The PDK used here is IHP SG13G2 with a modified .lib file: the timing, capacitance and power values were changed, while the .lef, .gds and wire RC files are unchanged. All results below are for the modified .lib, and differ from what the original PDK gives.

[config.mk]
export PLATFORM = ihp-sg13g2
export DESIGN_NAME = mul_seq_ctrl
export DESIGN_NICKNAME = d
export VERILOG_FILES = /design/src/rtl/mul_seq_ctrl.sv
export SDC_FILE = /design/constraint.sdc
export NUM_CORES = 1
export LEC_CHECK = 0
export ABC_CLOCK_PERIOD_IN_PS = 2700
export BUFFER_PORTS_ARGS = -buffer_cell sg13g2_buf_2
export CORE_MARGIN = 20
export CORE_UTILIZATION = 53
export CTS_CLUSTER_DIAMETER = 200
export CTS_CLUSTER_SIZE = 4
export DETAILED_ROUTE_END_ITERATION = 8
export GPL_ROUTABILITY_DRIVEN = 0
export LIB_FILES = /design/modified/sg13g2_stdcell_typ_1p20V_25C.lib
export PLACE_DENSITY = 0.82
export RECOVER_POWER = 50
export SLEW_MARGIN = 20
export SYNTH_ARGS = -nofsm -noshare
export SYNTH_HDL_FRONTEND = slang
export SYNTH_SLANG_ARGS = --single-unit
[constraint.sdc]
create_clock -name clk -period 2.7 [get_ports clk]
set_clock_uncertainty 0.2 [all_clocks]
set_input_delay 0.135 -clock clk [delete_from_list [all_inputs] [get_ports clk]]
set_output_delay 0.135 -clock clk [all_outputs]
set_load 0.05 [all_outputs]
[src/rtl/mul_seq_ctrl.sv]
// Sequencing controller for a combinational multi-cycle multiplier. It captures the
// operand magnitudes, waits a fixed settle time, then registers the sign-corrected product.
//
// state  | meaning
// IDLE   | ready for a new operand pair
// WAIT   | operands held on the multiplier inputs while the tree settles
// DONE   | result registered, waiting for the consumer to accept it
module mul_seq_ctrl #(
    parameter int WIDTH      = 8,
    parameter int SETTLE_CYC = 2
) (
    input  logic               clk,
    input  logic               rst,
    input  logic               in_valid,
    output logic               in_ready,
    input  logic               in_signed,
    input  logic [WIDTH-1:0]   in_a,
    input  logic [WIDTH-1:0]   in_b,
    output logic [WIDTH-1:0]   mul_a,
    output logic [WIDTH-1:0]   mul_b,
    input  logic [2*WIDTH-1:0] mul_p,
    output logic               out_valid,
    input  logic               out_ready,
    output logic [2*WIDTH-1:0] out_p,
    output logic               out_zero,
    output logic               out_ovf,
    output logic               busy
);

    localparam logic [1:0] S_IDLE   = 2'd0;
    localparam logic [1:0] S_WAIT   = 2'd1;
    localparam logic [1:0] S_DONE   = 2'd2;
    localparam logic [3:0] CNT_INIT = 4'(SETTLE_CYC - 1);

    logic [1:0]         state_q, state_d;
    logic [3:0]         cnt_q, cnt_d;
    logic [WIDTH-1:0]   mul_a_q, mul_a_d;
    logic [WIDTH-1:0]   mul_b_q, mul_b_d;
    logic               neg_q, neg_d;
    logic               sgn_q, sgn_d;
    logic [2*WIDTH-1:0] out_p_q, out_p_d;
    logic               zero_q, zero_d;
    logic               ovf_q, ovf_d;

    logic [2*WIDTH-1:0] prod_fix;
    logic               ovf_fix;

    assign prod_fix = neg_q ? (2*WIDTH)'(-mul_p) : mul_p;

    // Signed results fit in WIDTH bits only when the top WIDTH+1 bits are a pure sign extension.
    always_comb begin
        ovf_fix = 1'b0;
        if (sgn_q)
            ovf_fix = !((&prod_fix[2*WIDTH-1:WIDTH-1]) || !(|prod_fix[2*WIDTH-1:WIDTH-1]));
        else
            ovf_fix = |prod_fix[2*WIDTH-1:WIDTH];
    end

    always_comb begin
        state_d = state_q;
        cnt_d   = cnt_q;
        mul_a_d = mul_a_q;
        mul_b_d = mul_b_q;
        neg_d   = neg_q;
        sgn_d   = sgn_q;
        out_p_d = out_p_q;
        zero_d  = zero_q;
        ovf_d   = ovf_q;
        case (state_q)
            S_IDLE: begin
                if (in_valid) begin
                    mul_a_d = (in_signed && in_a[WIDTH-1]) ? WIDTH'(-in_a) : in_a;
                    mul_b_d = (in_signed && in_b[WIDTH-1]) ? WIDTH'(-in_b) : in_b;
                    neg_d   = in_signed && (in_a[WIDTH-1] ^ in_b[WIDTH-1]);
                    sgn_d   = in_signed;
                    cnt_d   = CNT_INIT;
                    state_d = S_WAIT;
                end
            end
            S_WAIT: begin
                if (cnt_q != 4'd0) begin
                    cnt_d = cnt_q - 4'd1;
                end else begin
                    out_p_d = prod_fix;
                    zero_d  = (prod_fix == '0);
                    ovf_d   = ovf_fix;
                    state_d = S_DONE;
                end
            end
            S_DONE: begin
                if (out_ready)
                    state_d = S_IDLE;
            end
            default: state_d = S_IDLE;
        endcase
    end

    always_ff @(posedge clk or posedge rst) begin
        if (rst) begin
            state_q <= S_IDLE;
            cnt_q   <= '0;
            mul_a_q <= '0;
            mul_b_q <= '0;
            neg_q   <= 1'b0;
            sgn_q   <= 1'b0;
            out_p_q <= '0;
            zero_q  <= 1'b0;
            ovf_q   <= 1'b0;
        end else begin
            state_q <= state_d;
            cnt_q   <= cnt_d;
            mul_a_q <= mul_a_d;
            mul_b_q <= mul_b_d;
            neg_q   <= neg_d;
            sgn_q   <= sgn_d;
            out_p_q <= out_p_d;
            zero_q  <= zero_d;
            ovf_q   <= ovf_d;
        end
    end

    assign in_ready  = (state_q == S_IDLE);
    assign out_valid = (state_q == S_DONE);
    assign busy      = (state_q != S_IDLE);
    assign mul_a     = mul_a_q;
    assign mul_b     = mul_b_q;
    assign out_p     = out_p_q;
    assign out_zero  = zero_q;
    assign out_ovf   = ovf_q;

endmodule
[ihp-sg13g2_excerpts/config.mk]
# From ihp-sg13g2/config.mk (excerpt)
# A value set with ?= is a default, which the design's own settings replace.
export DONT_USE_CELLS += \
sg13g2_lgcp_1 \
sg13g2_sighold \
sg13g2_slgcp_1 \
sg13g2_dfrbp_2
export IO_PLACER_V ?= Metal2
export IO_PLACER_H ?= Metal3
export CORE_MARGIN ?= 17.5
export PLACE_DENSITY ?= 0.65
export MIN_ROUTING_LAYER    ?= Metal2
export MAX_ROUTING_LAYER    ?= Metal5
[ihp-sg13g2_excerpts/tech.lef]
# From ihp-sg13g2/lef/sg13g2_tech.lef (excerpt)
LAYER Metal2
  TYPE ROUTING ;
  DIRECTION VERTICAL ;
  PITCH 0.48 ;
  WIDTH 0.20 ;
END Metal2
LAYER Metal3
  TYPE ROUTING ;
  DIRECTION HORIZONTAL ;
  PITCH 0.42 ;
  WIDTH 0.20 ;
END Metal3
LAYER Metal4
  TYPE ROUTING ;
  DIRECTION VERTICAL ;
  PITCH 0.48 ;
  WIDTH 0.20 ;
END Metal4
LAYER Metal5
  TYPE ROUTING ;
  DIRECTION HORIZONTAL ;
  PITCH 0.42 ;
  WIDTH 0.20 ;
END Metal5
# From ihp-sg13g2/lef/sg13g2_stdcell.lef (excerpt)
SITE CoreSite
  CLASS CORE ;
  SIZE 0.48 BY 3.78 ;
END CoreSite
[ihp-sg13g2_excerpts/setRC.tcl]
# From ihp-sg13g2/setRC.tcl (excerpt)
# kohm/um and pF/um, for estimates until the routed wires are extracted.
set_layer_rc -layer Metal2 -resistance 2.53519E-03 -capacitance 1.69121E-04
set_layer_rc -layer Metal3 -resistance 1.54329E-03 -capacitance 1.82832E-04
set_layer_rc -layer Metal4 -resistance 6.31424E-04 -capacitance 1.66454E-04
set_layer_rc -layer Metal5 -resistance 6.84051E-04 -capacitance 8.57431E-05
set_wire_rc -signal -resistance 2.07259E-03 -capacitance 1.73072E-04
set_wire_rc -clock -resistance 2.48603E-03 -capacitance 1.44812E-04
[ihp-sg13g2_excerpts/modified/cells.lib]
/* modified .lib: these are not the original PDK's values */
/* An excerpt, not the whole library; the values are the modified ones that the flow read. Cells:
   for some kinds of gate, the type with the most total area after synthesis. It also covers part of
   the worst setup path after layout. Some of that path's arcs have their delay table, with only the
   index points near the path's slews and loads. Of an arc's conditions, only those that set its
   delay on the path are kept. Further tables are examples, with their first few index points only.
   Other cells, attributes and tables are omitted. */
/* /design/modified/sg13g2_stdcell_typ_1p20V_25C.lib (modified) */
library (sg13g2_stdcell_typ_1p20V_25C) {
  delay_model : table_lookup;
  capacitive_load_unit (1,pf);
  leakage_power_unit : "1pW";
  time_unit : "1ns";
  voltage_unit : "1V";
  nom_voltage : 1.2;
  power_lut_template (POWER_7x7ds1) {
    variable_1 : input_transition_time;
    variable_2 : total_output_net_capacitance;
  }
  lu_table_template (TIMING_DELAY_7x7ds1) {
    variable_1 : input_net_transition;
    variable_2 : total_output_net_capacitance;
  }
  power_lut_template (passive_POWER_7x1ds1) {
    variable_1 : input_transition_time;
  }
  cell (sg13g2_a21o_1) {
    area : 12.7008;
    pin (X) {
      direction : "output";
      function : "((A1*A2)+B1)";
      timing () {
        related_pin : "A1";
        timing_sense : positive_unate;
        timing_type : combinational;
        when : "!B1";
        cell_rise (TIMING_DELAY_7x7ds1) {
          index_1 ("0.174, 0.3294");
          index_2 ("0.001, 0.0234, 0.039");
          values ( \
            "0.132122, 0.199026, 0.23997", \
            "0.166949, 0.235124, 0.276252" \
          );
        }
      }
    }
    pin (A1) {
      direction : "input";
      capacitance : 0.00296216;
      rise_capacitance : 0.00295388;
      fall_capacitance : 0.00297046;
    }
    pin (A2) {
      direction : "input";
      capacitance : 0.00306;
      rise_capacitance : 0.00310802;
      fall_capacitance : 0.00301198;
    }
    pin (B1) {
      direction : "input";
      capacitance : 0.00286848;
      rise_capacitance : 0.0029386;
      fall_capacitance : 0.00279837;
    }
  }
  cell (sg13g2_a21oi_1) {
    area : 9.072;
    cell_leakage_power : 64.1071;
    pin (Y) {
      direction : "output";
      function : "!((A1*A2)+B1)";
    }
    pin (A1) {
      direction : "input";
      capacitance : 0.00328517;
      rise_capacitance : 0.00325465;
      fall_capacitance : 0.00331569;
    }
    pin (A2) {
      direction : "input";
      capacitance : 0.00332394;
      rise_capacitance : 0.00337444;
      fall_capacitance : 0.00327344;
    }
    pin (B1) {
      direction : "input";
      capacitance : 0.00313734;
      rise_capacitance : 0.00321419;
      fall_capacitance : 0.00306049;
    }
  }
  cell (sg13g2_and2_1) {
    area : 9.072;
    cell_leakage_power : 67.4289;
    pin (X) {
      direction : "output";
      function : "(A*B)";
      timing () {
        related_pin : "A";
        timing_sense : positive_unate;
        timing_type : combinational;
        cell_rise (TIMING_DELAY_7x7ds1) {
          index_1 ("0.0186, 0.0966, 0.174");
          index_2 ("0.001, 0.0234, 0.039");
          values ( \
            "0.0861867, 0.175607, 0.232421", \
            "0.128033, 0.218719, 0.275434", \
            "0.155494, 0.247254, 0.304262" \
          );
        }
      }
    }
    pin (A) {
      direction : "input";
      capacitance : 0.00254256;
      rise_capacitance : 0.00254437;
      fall_capacitance : 0.00254074;
    }
    pin (B) {
      direction : "input";
      capacitance : 0.00253612;
      rise_capacitance : 0.0025895;
      fall_capacitance : 0.00248274;
    }
  }
  cell (sg13g2_buf_1) {
    area : 7.2576;
    cell_leakage_power : 82.7377;
    pin (X) {
      direction : "output";
      function : "A";
    }
    pin (A) {
      direction : "input";
      capacitance : 0.00235393;
      rise_capacitance : 0.00238444;
      fall_capacitance : 0.00232341;
    }
  }
  cell (sg13g2_buf_2) {
    area : 9.072;
    pin (X) {
      direction : "output";
      function : "A";
      timing () {
        related_pin : "A";
        timing_sense : positive_unate;
        timing_type : combinational;
        cell_fall (TIMING_DELAY_7x7ds1) {
          index_1 ("0.0186, 0.0966");
          index_2 ("0.001, 0.0468");
          values ( \
            "0.0958449, 0.192432", \
            "0.152806, 0.251434" \
          );
        }
      }
    }
    pin (A) {
      direction : "input";
      capacitance : 0.00272403;
      rise_capacitance : 0.00276952;
      fall_capacitance : 0.00267854;
    }
  }
  cell (sg13g2_dfrbpq_1) {
    area : 48.9888;
    cell_leakage_power : 275.679;
    pin (Q) {
      direction : "output";
      function : "IQ";
      timing () {
        related_pin : "CLK";
        timing_sense : non_unate;
        timing_type : rising_edge;
        cell_rise (TIMING_DELAY_7x7ds1) {
          index_1 ("0.0186, 0.0966, 0.174");
          index_2 ("0.001, 0.0234");
          values ( \
            "0.226652, 0.321256", \
            "0.28113, 0.376568", \
            "0.31835, 0.413612" \
          );
        }
      }
    }
    pin (CLK) {
      direction : "input";
      capacitance : 0.00274198;
      rise_capacitance : 0.00293966;
      fall_capacitance : 0.00251136;
      internal_power () {
        rise_power (passive_POWER_7x1ds1) {
          index_1 ("0.0186, 0.0966, 0.174");
          values ( \
            "0.00983165, 0.00948784, 0.00951134" \
          );
        }
      }
    }
    pin (D) {
      direction : "input";
      capacitance : 0.00140542;
      rise_capacitance : 0.00139543;
      fall_capacitance : 0.00141542;
    }
    pin (RESET_B) {
      direction : "input";
      capacitance : 0.00503579;
      rise_capacitance : 0.00504562;
      fall_capacitance : 0.0050276;
    }
    ff (IQ,IQN) {
      clear : "RESET_B'";
      clocked_on : "CLK";
      next_state : "D";
    }
  }
  cell (sg13g2_inv_1) {
    area : 5.4432;
    cell_leakage_power : 28.3514;
    pin (Y) {
      direction : "output";
      function : "!(A)";
      timing () {
        related_pin : "A";
        timing_sense : negative_unate;
        timing_type : combinational;
        cell_rise (TIMING_DELAY_7x7ds1) {
          index_1 ("0.0186, 0.0966, 0.174");
          index_2 ("0.001, 0.0234");
          values ( \
            "0.0269398, 0.111215", \
            "0.0521818, 0.166866", \
            "0.0647917, 0.210949" \
          );
        }
      }
    }
    pin (A) {
      direction : "input";
      capacitance : 0.00378503;
      rise_capacitance : 0.00385334;
      fall_capacitance : 0.00371674;
    }
  }
  cell (sg13g2_mux2_1) {
    area : 18.144;
    cell_leakage_power : 204.461;
    pin (X) {
      direction : "output";
      function : "(!S*A0)+(S*A1)";
      timing () {
        related_pin : "S";
        timing_sense : positive_unate;
        timing_type : combinational;
        when : "(!A0 * A1)";
        cell_rise (TIMING_DELAY_7x7ds1) {
          index_1 ("0.0186, 0.0966");
          index_2 ("0.001, 0.0234, 0.039");
          values ( \
            "0.0905775, 0.16817, 0.217099", \
            "0.127024, 0.205278, 0.254328" \
          );
        }
      }
    }
    pin (A0) {
      direction : "input";
      capacitance : 0.00308641;
      rise_capacitance : 0.00313354;
      fall_capacitance : 0.00303927;
    }
    pin (A1) {
      direction : "input";
      capacitance : 0.00320192;
      rise_capacitance : 0.00324886;
      fall_capacitance : 0.00315498;
    }
    pin (S) {
      direction : "input";
      capacitance : 0.00560584;
      rise_capacitance : 0.00565721;
      fall_capacitance : 0.00555447;
    }
  }
  cell (sg13g2_nand2_1) {
    area : 7.2576;
    cell_leakage_power : 43.8726;
    pin (Y) {
      direction : "output";
      function : "!(A*B)";
    }
    pin (A) {
      direction : "input";
      capacitance : 0.00372285;
      rise_capacitance : 0.00377666;
      fall_capacitance : 0.00366904;
    }
    pin (B) {
      direction : "input";
      capacitance : 0.00384177;
      rise_capacitance : 0.00399388;
      fall_capacitance : 0.00368966;
    }
  }
  cell (sg13g2_nand4_1) {
    area : 10.8864;
    pin (Y) {
      direction : "output";
      function : "!(A*B*C*D)";
      timing () {
        related_pin : "D";
        timing_sense : negative_unate;
        timing_type : combinational;
        cell_fall (TIMING_DELAY_7x7ds1) {
          index_1 ("0.0186, 0.0966");
          index_2 ("0.001, 0.0234");
          values ( \
            "0.126923, 0.399162", \
            "0.166455, 0.443677" \
          );
        }
      }
    }
    pin (A) {
      direction : "input";
      capacitance : 0.00370363;
      rise_capacitance : 0.00374419;
      fall_capacitance : 0.00366306;
    }
    pin (B) {
      direction : "input";
      capacitance : 0.00388334;
      rise_capacitance : 0.004008;
      fall_capacitance : 0.00375866;
    }
    pin (C) {
      direction : "input";
      capacitance : 0.0039075;
      rise_capacitance : 0.00404856;
      fall_capacitance : 0.00376644;
    }
    pin (D) {
      direction : "input";
      capacitance : 0.00386915;
      rise_capacitance : 0.00402644;
      fall_capacitance : 0.00371187;
    }
  }
  cell (sg13g2_nor2_1) {
    area : 7.2576;
    cell_leakage_power : 52.2418;
    pin (Y) {
      direction : "output";
      function : "!(A+B)";
    }
    pin (A) {
      direction : "input";
      capacitance : 0.00431777;
      rise_capacitance : 0.0042773;
      fall_capacitance : 0.00435824;
    }
    pin (B) {
      direction : "input";
      capacitance : 0.00414507;
      rise_capacitance : 0.00424973;
      fall_capacitance : 0.00404038;
    }
  }
  cell (sg13g2_nor4_2) {
    area : 21.7728;
    pin (Y) {
      direction : "output";
      function : "!(A+B+C+D)";
      timing () {
        related_pin : "A";
        timing_sense : negative_unate;
        timing_type : combinational;
        cell_rise (TIMING_DELAY_7x7ds1) {
          index_1 ("0.0186, 0.0966, 0.174");
          index_2 ("0.001, 0.0468, 0.078");
          values ( \
            "0.177926, 0.617782, 0.91279", \
            "0.218656, 0.659392, 0.955459", \
            "0.245302, 0.690646, 0.98705" \
          );
        }
      }
    }
    pin (A) {
      direction : "input";
      capacitance : 0.00817761;
      rise_capacitance : 0.00808314;
      fall_capacitance : 0.00827207;
    }
    pin (B) {
      direction : "input";
      capacitance : 0.00811837;
      rise_capacitance : 0.00809373;
      fall_capacitance : 0.00814299;
    }
    pin (C) {
      direction : "input";
      capacitance : 0.00805433;
      rise_capacitance : 0.00809421;
      fall_capacitance : 0.00801444;
    }
    pin (D) {
      direction : "input";
      capacitance : 0.00785824;
      rise_capacitance : 0.00812053;
      fall_capacitance : 0.00759595;
    }
  }
  cell (sg13g2_o21ai_1) {
    area : 9.072;
    cell_leakage_power : 93.7136;
    pin (Y) {
      direction : "output";
      function : "!((A1+A2)*B1)";
      timing () {
        related_pin : "B1";
        timing_sense : negative_unate;
        timing_type : combinational;
        when : "(!A1 * A2)";
        cell_rise (TIMING_DELAY_7x7ds1) {
          index_1 ("0.174, 0.3294");
          index_2 ("0.001, 0.0234");
          values ( \
            "0.0856419, 0.251327", \
            "0.109952, 0.330959" \
          );
        }
      }
      internal_power () {
        related_pin : "B1";
        rise_power (POWER_7x7ds1) {
          index_1 ("0.0186, 0.0966");
          index_2 ("0.001, 0.0234");
          values ( \
            "0.0017434, 0.00227209", \
            "0.00158552, 0.00202911" \
          );
        }
      }
    }
    pin (A1) {
      direction : "input";
      capacitance : 0.00455159;
      rise_capacitance : 0.00467664;
      fall_capacitance : 0.00442654;
    }
    pin (A2) {
      direction : "input";
      capacitance : 0.00450981;
      rise_capacitance : 0.00476218;
      fall_capacitance : 0.00425744;
    }
    pin (B1) {
      direction : "input";
      capacitance : 0.004333;
      rise_capacitance : 0.00445449;
      fall_capacitance : 0.00421151;
    }
  }
  cell (sg13g2_or3_1) {
    area : 12.7008;
    cell_leakage_power : 75.5923;
    pin (X) {
      direction : "output";
      function : "(A+B+C)";
      timing () {
        related_pin : "A";
        timing_sense : positive_unate;
        timing_type : combinational;
        cell_rise (TIMING_DELAY_7x7ds1) {
          index_1 ("0.0186, 0.0966");
          index_2 ("0.001, 0.0234");
          values ( \
            "0.0600375, 0.122943", \
            "0.0980611, 0.161334" \
          );
        }
      }
    }
    pin (A) {
      direction : "input";
      capacitance : 0.00329467;
      rise_capacitance : 0.00330811;
      fall_capacitance : 0.00328125;
    }
    pin (B) {
      direction : "input";
      capacitance : 0.00321009;
      rise_capacitance : 0.00325676;
      fall_capacitance : 0.00316342;
    }
    pin (C) {
      direction : "input";
      capacitance : 0.00305191;
      rise_capacitance : 0.00317423;
      fall_capacitance : 0.00292961;
    }
  }
  cell (sg13g2_xnor2_1) {
    area : 14.5152;
    cell_leakage_power : 144.128;
    pin (Y) {
      direction : "output";
      function : "!(A^B)";
      timing () {
        related_pin : "A";
        timing_sense : non_unate;
        timing_type : combinational;
        cell_rise (TIMING_DELAY_7x7ds1) {
          index_1 ("0.0186, 0.0966, 0.174");
          index_2 ("0.001, 0.0234, 0.039");
          values ( \
            "0.0620116, 0.212513, 0.315036", \
            "0.0934091, 0.249185, 0.352122", \
            "0.112914, 0.280858, 0.384685" \
          );
        }
      }
      internal_power () {
        related_pin : "B";
        rise_power (POWER_7x7ds1) {
          index_1 ("0.0186, 0.0966, 0.174");
          index_2 ("0.001, 0.0234");
          values ( \
            "0.00906831, 0.00903062", \
            "0.00868392, 0.00886364", \
            "0.00869028, 0.00887953" \
          );
        }
      }
    }
    pin (A) {
      direction : "input";
      capacitance : 0.00803916;
      rise_capacitance : 0.00808662;
      fall_capacitance : 0.0079917;
    }
    pin (B) {
      direction : "input";
      capacitance : 0.00727628;
      rise_capacitance : 0.00730674;
      fall_capacitance : 0.00724582;
    }
  }
}
# results with the modified .lib
==> Cells and area after synthesis, for the excerpt's cell types <==
{ "synth_cell_usage": {"columns": ["lib_cell", "n", "area_um2"], "rows": [
  ["dfrbpq_1", 42, 2057.5],
  ["o21ai_1", 39, 353.8],
  ["xnor2_1", 20, 290.3],
  ["nand2_1", 39, 283.0],
  ["mux2_1", 8, 145.2],
  ["nor2_1", 20, 145.2],
  ["a21oi_1", 8, 72.6],
  ["inv_1", 11, 59.9],
  ["buf_1", 8, 58.1],
  ["and2_1", 5, 45.4],
  ["nand4_1", 4, 43.5],
  ["nor4_2", 2, 43.5],
  ["a21o_1", 3, 38.1],
  ["or3_1", 2, 25.4],
  ["buf_2", 2, 18.1],
  ["other types (13)", 50, 567.8],
  ["all cells", 263, 4247.4]
]} }

==> Slew, load and delay along the final worst setup path <==
Loads are pin plus wire capacitance. Wire resistance can move a delay away from a plain table lookup.
{ "layout_launch": {"path_type": "input-to-reg", "input_arrival_ns": 0.1350} }
{ "layout_arcs": {"columns": ["lib_cell", "arc", "edges", "input_wire_delay_ns", "in_slew_ns", "load_pF", "arc_delay_ns"], "rows": [
  ["dlygate4sd3_1", "A to X", "fall to fall", 0.0001, 0.0001, 0.0048, 0.5684],
  ["buf_2", "A to X", "fall to fall", 0.0000, 0.0658, 0.0311, 0.1942],
  ["nor4_2", "A to Y", "fall to rise", 0.0005, 0.0944, 0.0206, 0.4061],
  ["buf_1", "A to X", "rise to rise", 0.0002, 0.3612, 0.0222, 0.3195],
  ["and2_1", "A to X", "rise to rise", 0.0001, 0.1594, 0.0306, 0.2680],
  ["a21o_1", "A1 to X", "rise to rise", 0.0003, 0.1775, 0.0173, 0.1814],
  ["mux2_1", "S to X", "rise to rise", 0.0001, 0.0808, 0.0099, 0.1506],
  ["nand4_1", "D to Y", "rise to fall", 0.0000, 0.0699, 0.0058, 0.2125],
  ["o21ai_1", "B1 to Y", "fall to rise", 0.0000, 0.2172, 0.0016, 0.0972]
]} }
{ "layout_capture": {"arrival_ns": 2.5344, "required_time_ns": 2.6819, "path_slack_ns": 0.1475} }

# results with the modified .lib
==> flow_summary.yaml <==
status:
  status: "complete, no violations"
floorplan:
  die_x_um: 130
  ios: 74
  design.core.area_sq_um: 7420
  initial_core_util_pct: 57.2
  die_y_um: 130
  well_tap_count: 0
  std_cell_rows: 22
  die_area_sq_um: 16800
synth:
  avgSynthCellArea_sq_um: 16.2
  synth-seq-area-share_pct: 48.4
  synth_seq_cells: 42
  syn_nets: 300
  yosys.area.top_type_share_pct: 48.4
  syn-cell-area_sq_um: 4250
  ys_top_cells_by_area: "dfrbpq_1 (48%), o21ai_1 (8.3%), xnor2_1 (6.8%), nand2_1 (6.7%), mux2_1 (3.4%)"
  synth_top_cell_by_area: "dfrbpq_1"
  syn_inst: 263
  synth_cell_types: 28
  ys_warn_count: 1
power_and_ir_drop:
  pwr-share-comb_pct: 44.7
  p_switching_mw: 1.05
  p_sw_share_pct: 40.9
  vdd_drop_max_mv: 3.96
  pwr-share-seq_pct: 45.4
  power_leakage_nw: 85.2
  clockPowerShare_pct: 10.0
  p_per_area_nw_per_um2: 454
  finalPower_mw: 2.55
  p_int_mw: 1.51
routing:
  wl_um: 9220
  routedWlPerCell_um: 23.5
  drcViolationCount: 0
  vias: 2279
  drt_iter0_drc: 140
  firstDrtPassIters: 4
  drtAntennaViolNets: 0
  vias_per_cell: 5.81
worst_setup_path:
  cpLargestDelayFamily: "buffers and inverters"
  max_stage_delay_ns: 0.57
  criticalPathCategory: "in2reg"
  crit_required_ns: 2.68
  rr_worst_depth: 5
  cp_num_buf_inv: 3
  critical_path_arrival_ns: 2.53
  crit_chain: "dlygate4sd3_1, buf_2, nor4_2, buf_1, and2_1, a21o_1, mux2_1, nand4_1, o21ai_1"
  crit_fanout: 6
  cp_slowest_cell: "dlygate4sd3_1"
  cp.depth: 9
  cp-end-kind: "flip-flop"
  cp-start-kind: "primary input"
place:
  hpwlAfterDp_um: 6740
  io_buffers: 73
global_route:
  grtUsageTotal_pct: 7.72
  grt_pass1_wl_um: 14200
  grt_antenna_before_repair: 0
  grt_pass1_vias: 2281
  grt_max_degree: 9
  grt-ovfl-total: 0
clock_network:
  cts_tree: "done"
  cts_resized: 0
  clock_path_buffers: 2
  cts_max_level: 3
  path_clk_slew_ns: 0.07
  cts.sinks: 42
  cts_inserted_buffers: 9
  cts_root_buf: "buf_4"
  clock_latency_ns: 0.37
timing:
  slew_violations: 0
  period_minus_slack_ns: 2.55
  rsz0062_at_grt: "false"
  fin_tns_setup_ns: 0
  min_period_over_period_pct: 94.5
  finalSetupViolCount: 0
  drv_fanout: 0
  max_slew_margin_pct: 74.1
  hold_violations: 0
  max_slew.worst_pin.slew_ns: 0.649
  fmax_ghz: 0.392
layout:
  final_net_count: 425
  diodes: 0
  fin_util_pct: 75.7
  final_cell_mix: "buf_2 (62), dfrbpq_1 (42), nand2_1 (39), o21ai_1 (39), buf_1 (38)"
  syn_to_final_growth_pct: 32.4
  layout_commonest_cell: "buf_2"
  drive_above_1_share_pct: 19.4
job:
  drv_cap: 0
min_path:
  holdPathStages: 3
  min_path_type: "in2reg"
==> power by group through the flow <==
| stage | combinational [mW] | sequential, mW | clock (mW) |
|---|---|---|---|
| 2_1_floorplan | 0.508 | 1.52 | 0 |
| 3_3_place_gp | 1.13 | 1.17 | 0 |
| 3_5_place_dp | 1.14 | 1.18 | 0 |
| 4_1_cts | 1.17 | 1.16 | 0.261 |
| 5_1_grt | 1.23 | 1.18 | 0.287 |
| 6_report | 1.14 | 1.16 | 0.254 |
==> worst register-to-register path: cells and delay by family, from the launching register on <==
kind | cells | stage delay, ns
and+or+nand+nor | 3 | 1.06
buffers and inverters | 1 | 0.36
AOI/OAI and AO/OA | 1 | 0.20
DFF | 1 | 0.31
==> final timing paths <==
kind	from	endpoint	slack [ns]
worst max-delay path	mul_p[0]	out_zero	0.15
worst min-delay path	mul_p[7]	out_p[7]	0.007
worst max register to register	cnt_q[1]	out_p[15]	0.37
worst min register to register	out_p[13]	out_p[13]	0.22
max in group asynchronous	rst	out_p[6]	1.40
min in group asynchronous	rst	mul_b[1]	0.11
==> cell families (layout without fill, tap and decap cells) <==
family / count (synthesis) / count (layout) / share of synthesized area, %
simple gates: 108 / 108 / 22.3
compound gates: 55 / 55 / 12.4
flops: 42 / 42 / 48.4
buf+inv: 22 / 151 / 3.76
xor+xnor: 27 / 27 / 9.23
mux: 9 / 9 / 3.89
==> metal layers <==
layer   wire (um)  vias up  GRT usage (%)
Metal1          -     1185              -
Metal2       5160     1037           20.7
Metal3       3760       57           11.2
Metal4        300        0          0.202
Metal5          0        -              0
==> Yosys cell counts <==
cell type   n
nor4_1      5
dfrbpq_1   42
buf_1       8
buf_8       1
nand3_1     5
nand2b_1    7
nor3_1      5
nor2_1     20
mux2_2      1
xor2_1      7
a221oi_1    2
a21oi_1     8
and2_1      5
and4_1      2
nor2b_1     7
nand2_1    39
and3_1      3
o21ai_1    39
or3_1       2
buf_2       2
a21o_1      3
nand2_2     2
a22oi_1     3
nor4_2      2
nand4_1     4
mux2_1      8
xnor2_1    20
inv_1      11
==> repair_timing <==
| action | 4_1_cts | 5_1_grt |
|---|---|---|
| hold buffers | 31 | 0 |
| endpoints found under the setup margin | 0 | 2 |
| setup buffers | 0 | 1 |
| hold endpoints to repair | 32 | 0 |
==> cell type report <==
| type | count | area [sq um] |
|---|---|---|
| flip-flops and latches | 42 | 2060 |
| multi-input cells | 199 | 2030 |
| fillers | 325 | 1800 |
| repair buffers | 125 | 1290 |
| clock buffers | 15 | 185 |
| inverters | 11 | 59.9 |
==> state kept, by name, indices dropped and copies added (netlist names) <==
| signal | flops |
|---|---|
| out_p | 16 |
| mul_a | 8 |
| mul_b | 8 |
| cnt_q | 4 |
| state_q | 2 |
| neg_q | 1 |
| out_ovf | 1 |
| out_zero | 1 |
| sgn_q | 1 |
==> metrics by stage <==
stage	hold WS, ns	setup slack, ns	cells	instance area, sq um
global route	0.0131	0.000767	392	5620
finish	0.00704	0.148	392	5620
floorplan	0.0963	0.173	263	4250
CTS	0.00669	0.119	391	5650
global placement	0.191	0.357	345	4960
detailed placement	0.193	0.136	345	4960
No activity file was read; power rests on OpenSTA's default activity.
